[src/rtl/msdf_mul_online.sv]
// Radix-2 MSDF online serial-serial multiplier with frame handshake.
// Consumes one signed-digit pair per step, emits N product digits after
// DELTA initialisation steps; W, X and Y are two's complement with F
// fractional bits (F = RW-2).
module msdf_mul_online #(
    parameter int N     = 8,
    parameter int DELTA = 3,
    parameter int RW    = N + DELTA + 3
) (
    input  logic       clk,
    input  logic       rst,
    input  logic       start,
    input  logic       in_valid,
    input  logic [1:0] xj,
    input  logic [1:0] yj,
    output logic       in_ready,
    output logic [1:0] Zj,
    output logic       ready_Zj,
    output logic       z_last,
    output logic       busy
);

    localparam logic [1:0] R2_ZERO    = 2'b00;
    localparam logic [1:0] R2_POS_ONE = 2'b01;
    localparam logic [1:0] R2_NEG_ONE = 2'b10;

    localparam int F  = RW - 2;
    localparam int KW = $clog2(N + DELTA + 1);

    localparam logic [KW-1:0] K_LOAD_END = KW'(N - 1);
    localparam logic [KW-1:0] K_LAST     = KW'(N + DELTA - 1);
    localparam logic [KW-1:0] K_DELTA    = KW'(DELTA);
    localparam logic [KW-1:0] K_FM1      = KW'(F - 1);

    localparam logic signed [RW-1:0] HALF = {2'b00, 1'b1, {(F-1){1'b0}}};
    localparam logic signed [RW-1:0] ONE  = {2'b01, {F{1'b0}}};

    typedef enum logic [1:0] {IDLE, LOAD, FLUSH} state_t;

    state_t                 state_q, state_d;
    logic signed [RW-1:0]   w_q, w_d;
    logic signed [RW-1:0]   xa_q, xa_d;
    logic signed [RW-1:0]   ya_q, ya_d;
    logic [KW-1:0]          k_q, k_d;
    logic [1:0]             zj_q, zj_d;
    logic                   zv_q, zv_d;
    logic                   zl_q, zl_d;

    logic                   step;
    logic                   sel;
    logic [1:0]             x_dig, y_dig, z_dig;
    logic [KW-1:0]          shamt;
    logic signed [RW-1:0]   pos, xa_n, ya_n, term, v, w_sel;

    // Multiply a residual-format value by a signed digit; 2'b11 counts as zero.
    function automatic logic signed [RW-1:0] sd_mul(input logic [1:0] d,
                                                    input logic signed [RW-1:0] a);
        case (d)
            R2_POS_ONE: sd_mul = a;
            R2_NEG_ONE: sd_mul = -a;
            default:    sd_mul = '0;
        endcase
    endfunction

    // Registers: FSM, residual, operand accumulators, step counter, output digit.
    always_ff @(posedge clk or negedge rst) begin
        if (!rst) begin
            state_q <= IDLE;
            w_q     <= '0;
            xa_q    <= '0;
            ya_q    <= '0;
            k_q     <= '0;
            zj_q    <= R2_ZERO;
            zv_q    <= 1'b0;
            zl_q    <= 1'b0;
        end else begin
            state_q <= state_d;
            w_q     <= w_d;
            xa_q    <= xa_d;
            ya_q    <= ya_d;
            k_q     <= k_d;
            zj_q    <= zj_d;
            zv_q    <= zv_d;
            zl_q    <= zl_d;
        end
    end

    // One recurrence step: accumulate operands, form v, select digit, next state.
    always_comb begin
        state_d = state_q;
        w_d     = w_q;
        xa_d    = xa_q;
        ya_d    = ya_q;
        k_d     = k_q;
        zj_d    = R2_ZERO;
        zv_d    = 1'b0;
        zl_d    = 1'b0;

        step  = (state_q == LOAD && in_valid) || (state_q == FLUSH);
        sel   = (k_q >= K_DELTA);
        x_dig = (state_q == LOAD) ? xj : R2_ZERO;
        y_dig = (state_q == LOAD) ? yj : R2_ZERO;

        // Weight 2^-(k+1); shamt only matters in LOAD, where it is non-negative.
        shamt = K_FM1 - k_q;
        pos   = {{(RW-1){1'b0}}, 1'b1} << shamt;
        xa_n  = xa_q + sd_mul(x_dig, pos);
        ya_n  = ya_q + sd_mul(y_dig, pos);
        // X/Y have no bits below weight 2^-N, so the DELTA shift is exact.
        term  = sd_mul(x_dig, ya_n) + sd_mul(y_dig, xa_q);
        v     = (w_q <<< 1) + (term >>> DELTA);

        if (v >= HALF) begin
            z_dig = R2_POS_ONE;
            w_sel = v - ONE;
        end else if (v < -HALF) begin
            z_dig = R2_NEG_ONE;
            w_sel = v + ONE;
        end else begin
            z_dig = R2_ZERO;
            w_sel = v;
        end

        case (state_q)
            IDLE: begin
                // The z_last cycle still counts as busy, so start is dropped there.
                if (start && !zl_q) begin
                    w_d     = '0;
                    xa_d    = '0;
                    ya_d    = '0;
                    k_d     = '0;
                    state_d = LOAD;
                end
            end
            LOAD, FLUSH: begin
                if (step) begin
                    w_d  = sel ? w_sel : v;
                    xa_d = xa_n;
                    ya_d = ya_n;
                    k_d  = k_q + 1'b1;
                    if (sel) begin
                        zj_d = z_dig;
                        zv_d = 1'b1;
                        zl_d = (k_q == K_LAST);
                    end
                    if (state_q == LOAD && k_q == K_LOAD_END) begin
                        state_d = FLUSH;
                    end else if (state_q == FLUSH && k_q == K_LAST) begin
                        // Start on the final flush step opens the next frame directly.
                        if (start) begin
                            w_d     = '0;
                            xa_d    = '0;
                            ya_d    = '0;
                            k_d     = '0;
                            state_d = LOAD;
                        end else begin
                            state_d = IDLE;
                        end
                    end
                end
            end
            default: state_d = IDLE;
        endcase
    end

    assign in_ready = (state_q == LOAD);
    assign Zj       = zj_q;
    assign ready_Zj = zv_q;
    assign z_last   = zl_q;
    assign busy     = (state_q != IDLE) || zl_q;

endmodule

[config.mk]
export PLATFORM = asap7
export DESIGN_NAME = msdf_mul_online
export DESIGN_NICKNAME = d
export VERILOG_FILES = /design/src/rtl/msdf_mul_online.sv
export SDC_FILE = /design/constraint.sdc
export NUM_CORES = 1
export LEC_CHECK = 0
export BUFFER_PORTS_ARGS = -buffer_cell BUFx2_ASAP7_75t_R
export CORE_MARGIN = 1
export CORE_UTILIZATION = 35
export CORNER = BC
export DETAILED_ROUTE_END_ITERATION = 8
export PLACE_DENSITY = 0.48
export REMOVE_ABC_BUFFERS = 1
export SLEW_MARGIN = 20
export SYNTH_ARGS = -nofsm -noshare
export SYNTH_HDL_FRONTEND = slang
export SYNTH_SLANG_ARGS = --single-unit
[constraint.sdc]
# times in ps, capacitances in fF
create_clock -name clk -period 2060 [get_ports clk]
set_input_delay 412 -clock clk [delete_from_list [all_inputs] [get_ports clk]]
set_output_delay 412 -clock clk [all_outputs]
set_load 1 [all_outputs]
After elaboration in Yosys (flattened, before gate mapping)
Index checks and enable logic that the tools add are counted.
{ "word_totals": {"reg_bits": 51, "inputBits": 8} }
{ "op_classes": {"addsub": 11, "magnitude_cmp": 3, "n_eq_ne": 11, "shift": 1, "n_mux": 48, "n_reduce_logical": 13} }
{ "op_table": {"columns": ["op", "n"], "rows": [
  ["$pmux W14 S2", 6],
  ["$mux W14", 9],
  ["$mux W13", 7],
  ["$add A14 B14 Y14", 3],
  ["$neg A14 Y14", 3],
  ["$pmux W13 S2", 1],
  ["$mux W2", 11],
  ["$mux W4", 5],
  ["$add A14 B11 Y14", 1],
  ["$ge A14 B13 Y1 const B", 1],
  ["$lt A14 B12 Y1 const B", 1],
  ["$shl A1 B4 Y14 const A", 1],
  ["$add A13 B13 Y13 const B", 1],
  ["$sub A13 B13 Y13 const B", 1],
  ["$pmux W4 S2", 1],
  ["$mux W1", 7],
  ["$eq A2 B1 Y1 const B", 3],
  ["$eq A2 B2 Y1 const B", 3],
  ["$reduce_and A3 Y1", 2],
  ["$add A4 B1 Y4 const B", 1],
  ["$eq A4 B3 Y1 const B", 1],
  ["$eq A4 B4 Y1 const B", 1],
  ["$ge A4 B2 Y1 const B", 1],
  ["$logic_and A1 B1 Y1", 4],
  ["other kinds (9)", 12]
]} }

Depth between registers and ports, before layout
Gate-level depths: netlist of run 1.
{ "depth": {"depth_word": 18, "ltp_mapped": 31, "ltp_nobuf": 29} }

Worst setup path before layout of run 1
Ideal clock, no wire load.
{ "synth_timing": {"path_kind": "input-to-reg", "start": "input port yj[0]", "end": "register w_q[12]", "t_arrival_ps": 1005.4, "required_time_ps": 2045.4, "path_slack_ps": 1040.0, "stages": 26, "path_cell_list": "BUFx3 AND5x1 OA21x2 XNOR2x1 AO21x2 AND3x1 NOR3x1 OA33x2 INVx1 FAx1 INVx1 FAx1 FAx1 FAx1 MAJx2 MAJx2 INVx1 FAx1 MAJx2 MAJx2 MAJx2 OA211x2 AO32x1 XNOR2x2 OA21x2 OA21x2"} }
{ "synth_via": {"elab_chain_cells": 17} }
{ "synth_lines": {"columns": ["element", "line_no", "text"], "rows": [
  ["start: declaration", "15", "input logic [1:0] yj,"],
  ["$mux W2 *", "102", "y_dig = (state_q == LOAD) ? yj : R2_ZERO;"],
  ["$eq A2 B2 Y1 or $eq A2 B1 Y1 (tied branches)", "58", "case (d)"],
  ["$pmux W14 S2", "58", null],
  ["$add A14 B14 Y14", "108", "ya_n = ya_q + sd_mul(y_dig, pos);"],
  ["$neg A14 Y14", "60", "R2_NEG_ONE: sd_mul = -a;"],
  ["$pmux W14 S2", "58", null],
  ["$add A14 B14 Y14 *", "110", "term = sd_mul(x_dig, ya_n) + sd_mul(y_dig, xa_q);"],
  ["$add A14 B11 Y14 *", "111", "v = (w_q <<< 1) + (term >>> DELTA);"],
  ["$add A13 B13 Y13 or $lt A14 B12 Y1 (tied branches)", "118, 116", null],
  ["$mux W13", "116", "end else if (v < -HALF) begin"],
  ["$mux W13", "113", "if (v >= HALF) begin"],
  ["$mux W13 *", "137", "w_d = sel ? w_sel : v;"],
  ["$mux W13", "150", "if (start) begin"],
  ["$mux W13", "148", "end else if (state_q == FLUSH && k_q == K_LAST) begin"],
  ["$mux W13 *", "146", "if (state_q == LOAD && k_q == K_LOAD_END) begin"],
  ["$mux W13 *", "136", "if (step) begin"],
  ["$pmux W13 S2 *", "124", "case (state_q)"],
  ["end signal: assignment", "78", "w_q <= w_d;"],
  ["end: declaration", "41", "logic signed [RW-1:0] w_q, w_d;"]
]} }
Every way passes the cells marked *; elsewhere a longest branch is shown, timed or not. The select of a mux whose other input is x is not followed.
A chain may end at the register's enable or synchronous reset.

Worst setup path after layout of run 1
Ends and elaborated chain as after synthesis.

==> results by group, run 1 <==
Min path
  • Hold Crit Class: flip-flop to flip-flop

Synthesis
  • Number of synthesis warnings: 1
  • Synth Cell Area: between 90 and 100 um2
  • Netlist cell types: 46
  • Most used DFF post-synth: DFFASRHQNx1
  • Sequential area share after synthesis: 0.1989
  • Post-Syn Instances: between 700 and 800
  • Async SR Flop Fraction: 1.000
  • Avg Inst Size Synth: roughly 0.13 um2
  • Flops & latches, synth: slightly above 50

Timing
  • Fin crit period: ~1100 ps
  • Setup TNS Final: 0 ps
  • Clk_skew: 4.414 ps
  • Max-slew headroom: 0.3654
  • Tcrit/Tclk final: 0.5192
  • Fin. Hold Viols: 0
  • Final setup viols: 0
  • Fin. max-slew vios: 0
  • RSZ-0062 raised after global routing: no
  • F_max: about 930 MHz
  • Measured slew at the worst slew-check pin: about 200 ps

Critical path
  • CP Class: input port to flip-flop
  • CP delay by family, top: adder cells
  • Crit path capture type: flip-flop
  • CP peak stage delay: about 65 ps
  • WP buf/inv: 5
  • Arr. time, crit path: roughly 1100 ps
  • Critical Path Slowest Stage Cell: AND4x1
  • Maximum net fanout on the critical path: 19
  • CP Data Required Time: between 2000 and 2500 ps
  • CP Launch Type: input port

Die
  • Die width: ~19 um
  • # IOs: 14
  • Die H: ~19 um
  • Die area: around 350 um2
  • Num rows: 61
  • Initial Util: 0.3549
  • Core Box Area: about 270 um2

Route
  • Vias/cell: between 8 and 9
  • Detailed Routing Iterations Pass 1: 4
  • Via count: ~7500
  • WL per Instance: around 2.5 um
  • Residual DRC count: 0
  • ANT nets after route: 0
  • Initial DRC count: roughly 220
  • Final wirelength: roughly 2400 um

GRT
  • GRT Util Overall: 0.08073
  • GR Overflow Total: 0
  • Vias in the first global route: about 6600
  • Largest net degree at the start of global routing: 52
  • First-pass GRT wire length: between 3000 and 4000 um

Place
  • Final RePlAce weighted congestion: about 0.60
  • Port Buffer Count: 13
  • DP HPWL: 1734 um

Cells and area
  • Antenna Cells: 0
  • Post-layout util: 0.3699
  • P&R area growth vs syn: 4.214%
  • Nets@finish: a little over 800
  • Most common cell after layout, fill and taps aside: INVx1
  • Most frequent cells in the layout: 66 x INVx1, 62 x AO21x1, 55 x XNOR2x2
  • Share of cells above drive strength 1: 0.3317

Clock network
  • Clock Pin Slew Worst Setup and Hold Paths: 24 ps
  • Post_cts resized: 0
  • Number of CTS-inserted buffers: 5
  • CTS tree: built
  • H-tree levels: 2
  • Clock Latency Late Sink: 48 ps
  • CTS Sinks: between 50 and 60
  • Hold buffer count at CTS: 0
  • Setup Buffers After CTS: 0
  • Clk root buf: BUFx4
  • CTS max path bufs: 2

Run status
  • Outcome: completed

Run
  • Max cap viols: 0
-- sequential cells by signal, indices dropped and copies added, names as in the netlist --
register / flops
w_q: 13
ready_Zj: 1
ya_q: 14
xa_q: 14
k_q: 4
z_last: 1
Zj: 2
state_q: 2
-- synth_stat cells, drive strengths merged (3+ instances only) --
| library cell | count | area (um2) |
|---|---|---|
| OR5 | 5 | 0.5832 |
| OAI21 | 31 | 3.616 |
| AND4 | 13 | 1.327 |
| AO31 | 3 | 0.6998 |
| AOI22 | 4 | 0.5832 |
| AND5 | 3 | 0.3499 |
| NAND2 | 39 | 3.412 |
| OA211 | 17 | 1.983 |
| OA31 | 8 | 1.750 |
| AOI21 | 19 | 2.216 |
| AND2 | 37 | 3.237 |
| OA22 | 3 | 0.4374 |
| BUF | 46 | 3.864 |
| AO32 | 18 | 2.100 |
| OR2 | 19 | 1.662 |
| NAND3 | 6 | 0.9623 |
| FA | 7 | 1.429 |
| AO211 | 6 | 1.400 |
| OA33 | 3 | 0.4374 |
| AO22 | 15 | 1.968 |
| OAI22 | 10 | 1.458 |
| DFFASRHQN | 51 | 19.33 |
| OR4 | 15 | 1.545 |
| XNOR2 | 61 | 9.871 |
| NOR2 | 27 | 2.362 |
| XOR2 | 16 | 2.566 |
| AO221 | 13 | 1.895 |
| OR3 | 36 | 3.164 |
| NOR3 | 3 | 0.4811 |
| AND3 | 33 | 2.887 |
| MAJ | 27 | 3.543 |
| INV | 69 | 3.135 |
| AOI211 | 4 | 0.6998 |
| OA21 | 43 | 4.389 |
| AO21 | 64 | 5.628 |
-- per-stage QoR --
| stage | cells | setup WS [ps] | hold slack, ps | instance area, um2 |
|---|---|---|---|---|
| after floorplan | 780 | 1012 | 38.66 | 95.54 |
| after global placement | 916 | 949.6 | 40.50 | 100.1 |
| after detailed placement | 916 | 943.2 | 40.65 | 100.1 |
| after CTS | 924 | 995.6 | 41.34 | 101.3 |
| after global routing | 924 | 962.9 | 43.78 | 101.3 |
| final | 924 | 990.4 | 41.19 | 101.3 |
-- area by class of cell --
cell class	count	area [um2]
sequential	51	19.33
clock buffer	6	0.7436
tie	51	2.231
timing repair buffer	14	1.035
fill	1359	172.6
multi-input combinational	609	70.84
tap	122	3.558
inverter	69	3.135
clock inverter	2	0.4374
-- layer usage --
layer  wire (um)  vias to the layer above  track usage
M1             -                     2775            -
M2           927                     4307       0.1848
M3          1216                      335       0.1707
M4           151                       40      0.01846
M5            56                        0      0.01744
M6             0                        0            0
M7             0                        -            0
-- cells by family after synthesis --
logic type | synth area share
compound gates | 0.3236
simple gates | 0.2260
buf+inv | 0.07199
xor+xnor | 0.1279
flops | 0.1989
fa+ha+maj | 0.05114
other cells | 0.0004499
-- final timing paths --
| path | startpoint | to | slack (ps) | cells after the start |
|---|---|---|---|---|
| setup / recovery | yj[0] | w_q[12]$_DFFE_PN0P_ | 990 | 27 |
| hold / removal | w_q[2]$_DFFE_PN0P_ | w_q[2]$_DFFE_PN0P_ | 41 | 1 |
| setup reg to reg | state_q[0]$_DFFE_PN0P_ | w_q[12]$_DFFE_PN0P_ | 1282 | 26 |
| hold reg to reg | w_q[2]$_DFFE_PN0P_ | w_q[2]$_DFFE_PN0P_ | 41 | 1 |
| max in group asynchronous | rst | ya_q[4]$_DFFE_PN0P_ | 1623 | 1 |
| min in group asynchronous | rst | Zj[0]$_DFF_PN0_ | 395 | 1 |
Power of run 1 is left out: the tool's default activity adds up to more than one toggle a clock period on the data nets, which glitch-free logic cannot reach.
==> run 2: changes to the inputs <==
--- a/config.mk
+++ b/config.mk
@@ -10,7 +10,7 @@
 export CORE_UTILIZATION = 35
 export CORNER = BC
 export DETAILED_ROUTE_END_ITERATION = 8
-export PLACE_DENSITY = 0.48
+export PLACE_DENSITY = 0.5
 export REMOVE_ABC_BUFFERS = 1
 export SLEW_MARGIN = 20
 export SYNTH_ARGS = -nofsm -noshare
==> constraint.sdc (replaced) <==
# times in ps, capacitances in fF
create_clock -name clk -period 880 [get_ports clk]
set_input_delay 176 -clock clk [delete_from_list [all_inputs] [get_ports clk]]
set_output_delay 176 -clock clk [all_outputs]
set_load 1 [all_outputs]
==> run 2 against run 1 <==
Against the previous run: cell area increased by 0.14%; non-clock buffer count increased by 4; global-route usage increased by 0.12 points; critical path depth unchanged; via count increased by 1.0%; register-to-register slack got worse by 1200 ps; first-iteration DRC count decreased by 16%; setup slack got worse by 920 ps; routed wire length increased by 0.42%; sequential share of layout area about the same; worst hold slack improved by 0.37 ps; final cell count increased by 0.43%; critical endpoint unchanged; largest cell class unchanged.
==> results by group, run 2 (same netlist as run 1, synthesis figures left out) <==
Run status
  • Outcome: completed

Route
  • Final wirelength: 2363 um
  • ANT nets after route: 0
  • Via count: 7532
  • Initial DRC count: about 180
  • Detailed Routing Iterations Pass 1: 3
  • WL per Instance: between 2 and 3 um
  • Vias/cell: 8.116
  • Residual DRC count: 0

Die
  • Initial Util: 0.3549
  • Die area: roughly 350 um2
  • Num rows: slightly above 60
  • # IOs: 14
  • Die width: around 19 um
  • Die H: ~19 um
  • Core Box Area: ~270 um2

Timing
  • F_max: about 1200 MHz
  • Measured slew at the worst slew-check pin: about 200 ps
  • Setup TNS Final: 0 ps
  • Fin crit period: slightly above 800 ps
  • Fin. max-slew vios: 0
  • RSZ-0062 raised after global routing: no
  • Tcrit/Tclk final: 0.9145
  • Fin. Hold Viols: 0
  • Final setup viols: 0
  • Clk_skew: 4.144 ps
  • Worst hold slack: between 40 and 50 ps
  • Max-slew headroom: 0.3615

GRT
  • Vias in the first global route: ~6700
  • First-pass GRT wire length: 3614 um
  • GR Overflow Total: 0
  • Largest net degree at the start of global routing: 52
  • GRT Util Overall: 0.08198

Clock network
  • CTS max path bufs: 2
  • Hold buffer count at CTS: 0
  • Clock Latency Late Sink: approximately 48 ps
  • Post_cts resized: 0
  • CTS Sinks: a little over 50
  • Number of CTS-inserted buffers: 5
  • Setup Buffers After CTS: 0
  • H-tree levels: 2
  • Clock Pin Slew Worst Setup and Hold Paths: approximately 23 ps
  • CTS tree: built
  • Clk root buf: BUFx4

Critical path
  • CP Launch Type: input port
  • CP Class: input port to flip-flop
  • CP Data Required Time: around 900 ps
  • Arr. time, crit path: approximately 840 ps
  • Critical Path Slowest Stage Cell: FAx1
  • CP peak stage delay: between 50 and 60 ps
  • Crit path capture type: flip-flop
  • Maximum net fanout on the critical path: 12

Place
  • Port Buffer Count: 13
  • DP HPWL: roughly 1800 um
  • Final RePlAce weighted congestion: a little under 0.6
  • Placed cell areas: 100.5 um2

Cells and area
  • P&R area growth vs syn: 4.364%
  • Share of cells above drive strength 1: 0.3350
  • Most common cell after layout, fill and taps aside: INVx1
  • Most frequent cells in the layout: 66 x INVx1, 62 x AO21x1, 55 x XNOR2x2
  • Biggest regs: xa_q (14), ya_q (14), w_q (13)
  • Nets@finish: between 800 and 900
  • Antenna Cells: 0
  • Fin area: about 100 um2

Run
  • Max cap viols: 0

Min path
  • Hold Crit Class: flip-flop to flip-flop
## run 2: changes by cell type in the layout (fill, tap and decap cells not counted)
cell and delta:
CKINVDCx6p67 -1, CKINVDCx5p33 +1, INVx4 -1, INVx3 +1, BUFx2 +1, BUFx12 -1, BUFx3 +4
## run 2: critical path, delay by kind of cell
kind                       cells  cell delay (ps)
adders and majority gates     10              267
AOI/OAI and AO/OA              7              169
and+or+nand+nor                3               97
buffers and inverters          5               75
xor gates and xnor gates       2               50
## run 2: worst paths after layout
kind / from / endpoint / slack [ps] / cells after the start
setup / recovery: yj[0] / w_q[12]$_DFFE_PN0P_ / 75 / 27
hold / removal: w_q[2]$_DFFE_PN0P_ / w_q[2]$_DFFE_PN0P_ / 42 / 1
setup reg to reg: k_q[3]$_DFFE_PN0P_ / w_q[12]$_DFFE_PN0P_ / 126 / 26
hold reg to reg: w_q[2]$_DFFE_PN0P_ / w_q[2]$_DFFE_PN0P_ / 42 / 1
max in group asynchronous: rst / ya_q[6]$_DFFE_PN0P_ / 682 / 1
min in group asynchronous: rst / Zj[0]$_DFF_PN0_ / 161 / 1
## run 2: routing by layer
| layer | wire length [um] | global-route usage | vias to the layer above |
|---|---|---|---|
| M1 | - | - | 2785 |
| M2 | 926 | 0.1889 | 4386 |
| M3 | 1248 | 0.1775 | 340 |
| M4 | 142 | 0.01291 | 21 |
| M5 | 45 | 0.01673 | 0 |
| M6 | 0 | 0 | 0 |
| M7 | 0 | 0 | - |
## run 2: per-stage QoR
stage | setup slack (ps) | util | std cells
floorplan | 68.10 | - | 780
global placement | 37.11 | 0.3668 | 920
detailed placement | 27.80 | 0.3668 | 920
CTS | 80.58 | 0.3704 | 928
global route | 60.14 | 0.3704 | 928
finish | 75.20 | 0.3704 | 928
## run 2: cell type report
| cell class | instances | area [um2] |
|---|---|---|
| clock inverter | 2 | 0.3937 |
| inverter | 69 | 3.135 |
| tie | 51 | 2.231 |
| clock buffer | 6 | 0.5832 |
| fill | 1368 | 172.5 |
| sequential | 51 | 19.33 |
| multi-input combinational | 609 | 70.84 |
| tap | 122 | 3.558 |
| timing repair buffer | 18 | 1.385 |
Power of run 2 is left out for the same reason.
==> run 3: changes to the inputs <==
--- a/config.mk
+++ b/config.mk
@@ -5,12 +5,12 @@
 export SDC_FILE = /design/constraint.sdc
 export NUM_CORES = 1
 export LEC_CHECK = 0
-export BUFFER_PORTS_ARGS = -buffer_cell BUFx2_ASAP7_75t_R
 export CORE_MARGIN = 1
 export CORE_UTILIZATION = 35
 export CORNER = BC
 export DETAILED_ROUTE_END_ITERATION = 8
-export PLACE_DENSITY = 0.5
+export DONT_BUFFER_PORTS = 1
+export PLACE_DENSITY = 0.49
 export REMOVE_ABC_BUFFERS = 1
 export SLEW_MARGIN = 20
 export SYNTH_ARGS = -nofsm -noshare
==> run 3 against run 2 <==
Against the previous run: via count down 0.32%; flip-flop and latch count unchanged; non-clock buffer count shrank 14; largest cell class unchanged; count of clock-buffer cells in the layout unchanged; utilization fell by 0.38 points.
==> results by group, run 3 (same netlist as run 1, synthesis figures left out) <==
GRT
  • Largest net degree at the start of global routing: 52
  • M2 usage: 0.1874
  • GR Overflow Total: 0
  • GRT Util Overall: 0.08218
  • Vias in the first global route: 6677
  • First-pass GRT wire length: around 3600 um
  • GR Layer Usage M4: 0.01767
  • M3 Track Usage GR: 0.1748
  • Global route hottest layer: M2

Clock network
  • Clock Pin Slew Worst Setup and Hold Paths: approximately 23 ps
  • H-tree levels: 2
  • Clk root buf: BUFx4
  • Post_cts resized: 0
  • CTS tree: built
  • Setup Buffers After CTS: 0
  • Clock Latency Late Sink: about 49 ps
  • CTS Sinks: roughly 50
  • Hold buffer count at CTS: 0
  • Number of CTS-inserted buffers: 5
  • CTS max path bufs: 2

Timing
  • Fin. max-slew vios: 0
  • Setup TNS Final: 0 ps
  • Fin crit period: approximately 800 ps
  • Max-slew headroom: 0.3563
  • Measured slew at the worst slew-check pin: 206.0 ps
  • Fin. Hold Viols: 0
  • Final setup viols: 0
  • Worst hold slack: ~40 ps
  • Clk_skew: 5.306 ps
  • RSZ-0062 raised after global routing: no
  • F_max: around 1300 MHz
  • Tcrit/Tclk final: 0.8832

Place
  • Port Buffer Count: 0
  • Final RePlAce weighted congestion: a little under 0.6
  • Placed cell areas: between 90 and 100 um2
  • DP HPWL: roughly 1700 um

Min path
  • Hold Crit Class: flip-flop to flip-flop

Cells and area
  • Biggest regs: xa_q (14), ya_q (14), w_q (13)
  • Post-layout util: 0.3666
  • Antenna Cells: 0
  • Nets@finish: slightly above 800
  • Most common cell after layout, fill and taps aside: INVx1
  • Most frequent cells in the layout: 66 x INVx1, 62 x AO21x1, 55 x XNOR2x2
  • Share of cells above drive strength 1: 0.3232
  • Fin area: around 100 um2
  • P&R area growth vs syn: 3.300%

Critical path
  • Crit path capture type: flip-flop
  • CP peak stage delay: 52 ps
  • CP Class: input port to flip-flop
  • Critical Path Slowest Stage Cell: FAx1
  • Maximum net fanout on the critical path: 12
  • CP Data Required Time: 917 ps
  • Arr. time, crit path: roughly 800 ps
  • CP Launch Type: input port
  • WP buf/inv: 4
  • CP delay by family, top: adder cells

Run
  • Max cap viols: 0

Die
  • Die width: ~19 um
  • Die area: approximately 350 um2
  • Num rows: a little over 60
  • Die H: between 15 and 20 um
  • Initial Util: 0.3549
  • Core Box Area: approximately 270 um2
  • # IOs: 14

Route
  • ANT nets after route: 0
  • Via count: about 7500
  • Final wirelength: ~2300 um
  • WL per Instance: 2.567 um
  • Initial DRC count: 201
  • Vias/cell: just over 8
  • Detailed Routing Iterations Pass 1: 4
  • Residual DRC count: 0

Run status
  • Outcome: completed
==> run 3: changes by cell type in the layout (fill, tap and decap cells not counted) <==
cell / previous run / this run
BUFx2: 14 / 1
BUFx3: 5 / 4
==> run 3: routing by layer <==
layer / routed length [um] / up-vias
M3: 1219 / 358
M5: 56 / 4
M6: 0 / 0
M2: 911 / 4361
M7: 0 / -
M1: - / 2756
M4: 157 / 29
==> run 3: cell type report <==
class                           count  area [um2]
Multi-Input combinational cell    609       70.84
Clock buffer                        6      0.5832
Sequential cell                    51       19.33
Tie cell                           51       2.231
Timing Repair Buffer                4      0.3499
Tap cell                          122       3.558
Inverter                           69       3.135
Fill cell                        1374       173.5
Clock inverter                      2      0.3937
==> run 3: final timing paths <==
check / from / to / slack (ps) / cells past startpoint
max in group asynchronous: rst / ya_q[6]$_DFFE_PN0P_ / 749 / 0
worst max register to register: k_q[3]$_DFFE_PN0P_ / w_q[12]$_DFFE_PN0P_ / 125 / 26
min in group asynchronous: rst / ready_Zj$_DFF_PN0_ / 106 / 0
worst min-delay path: w_q[2]$_DFFE_PN0P_ / w_q[2]$_DFFE_PN0P_ / 40 / 1
worst max-delay path: yj[0] / w_q[12]$_DFFE_PN0P_ / 103 / 26
worst min register to register: w_q[2]$_DFFE_PN0P_ / w_q[2]$_DFFE_PN0P_ / 40 / 1
==> run 3: stage by stage <==
| step | setup slack, ps | instances |
|---|---|---|
| final | 102.8 | 914 |
| after global routing | 84.23 | 914 |
| after CTS | 106.9 | 914 |
| after detailed placement | 54.78 | 906 |
| after global placement | 60.54 | 906 |
| after floorplan | 68.10 | 780 |
Power of run 3 is left out for the same reason.
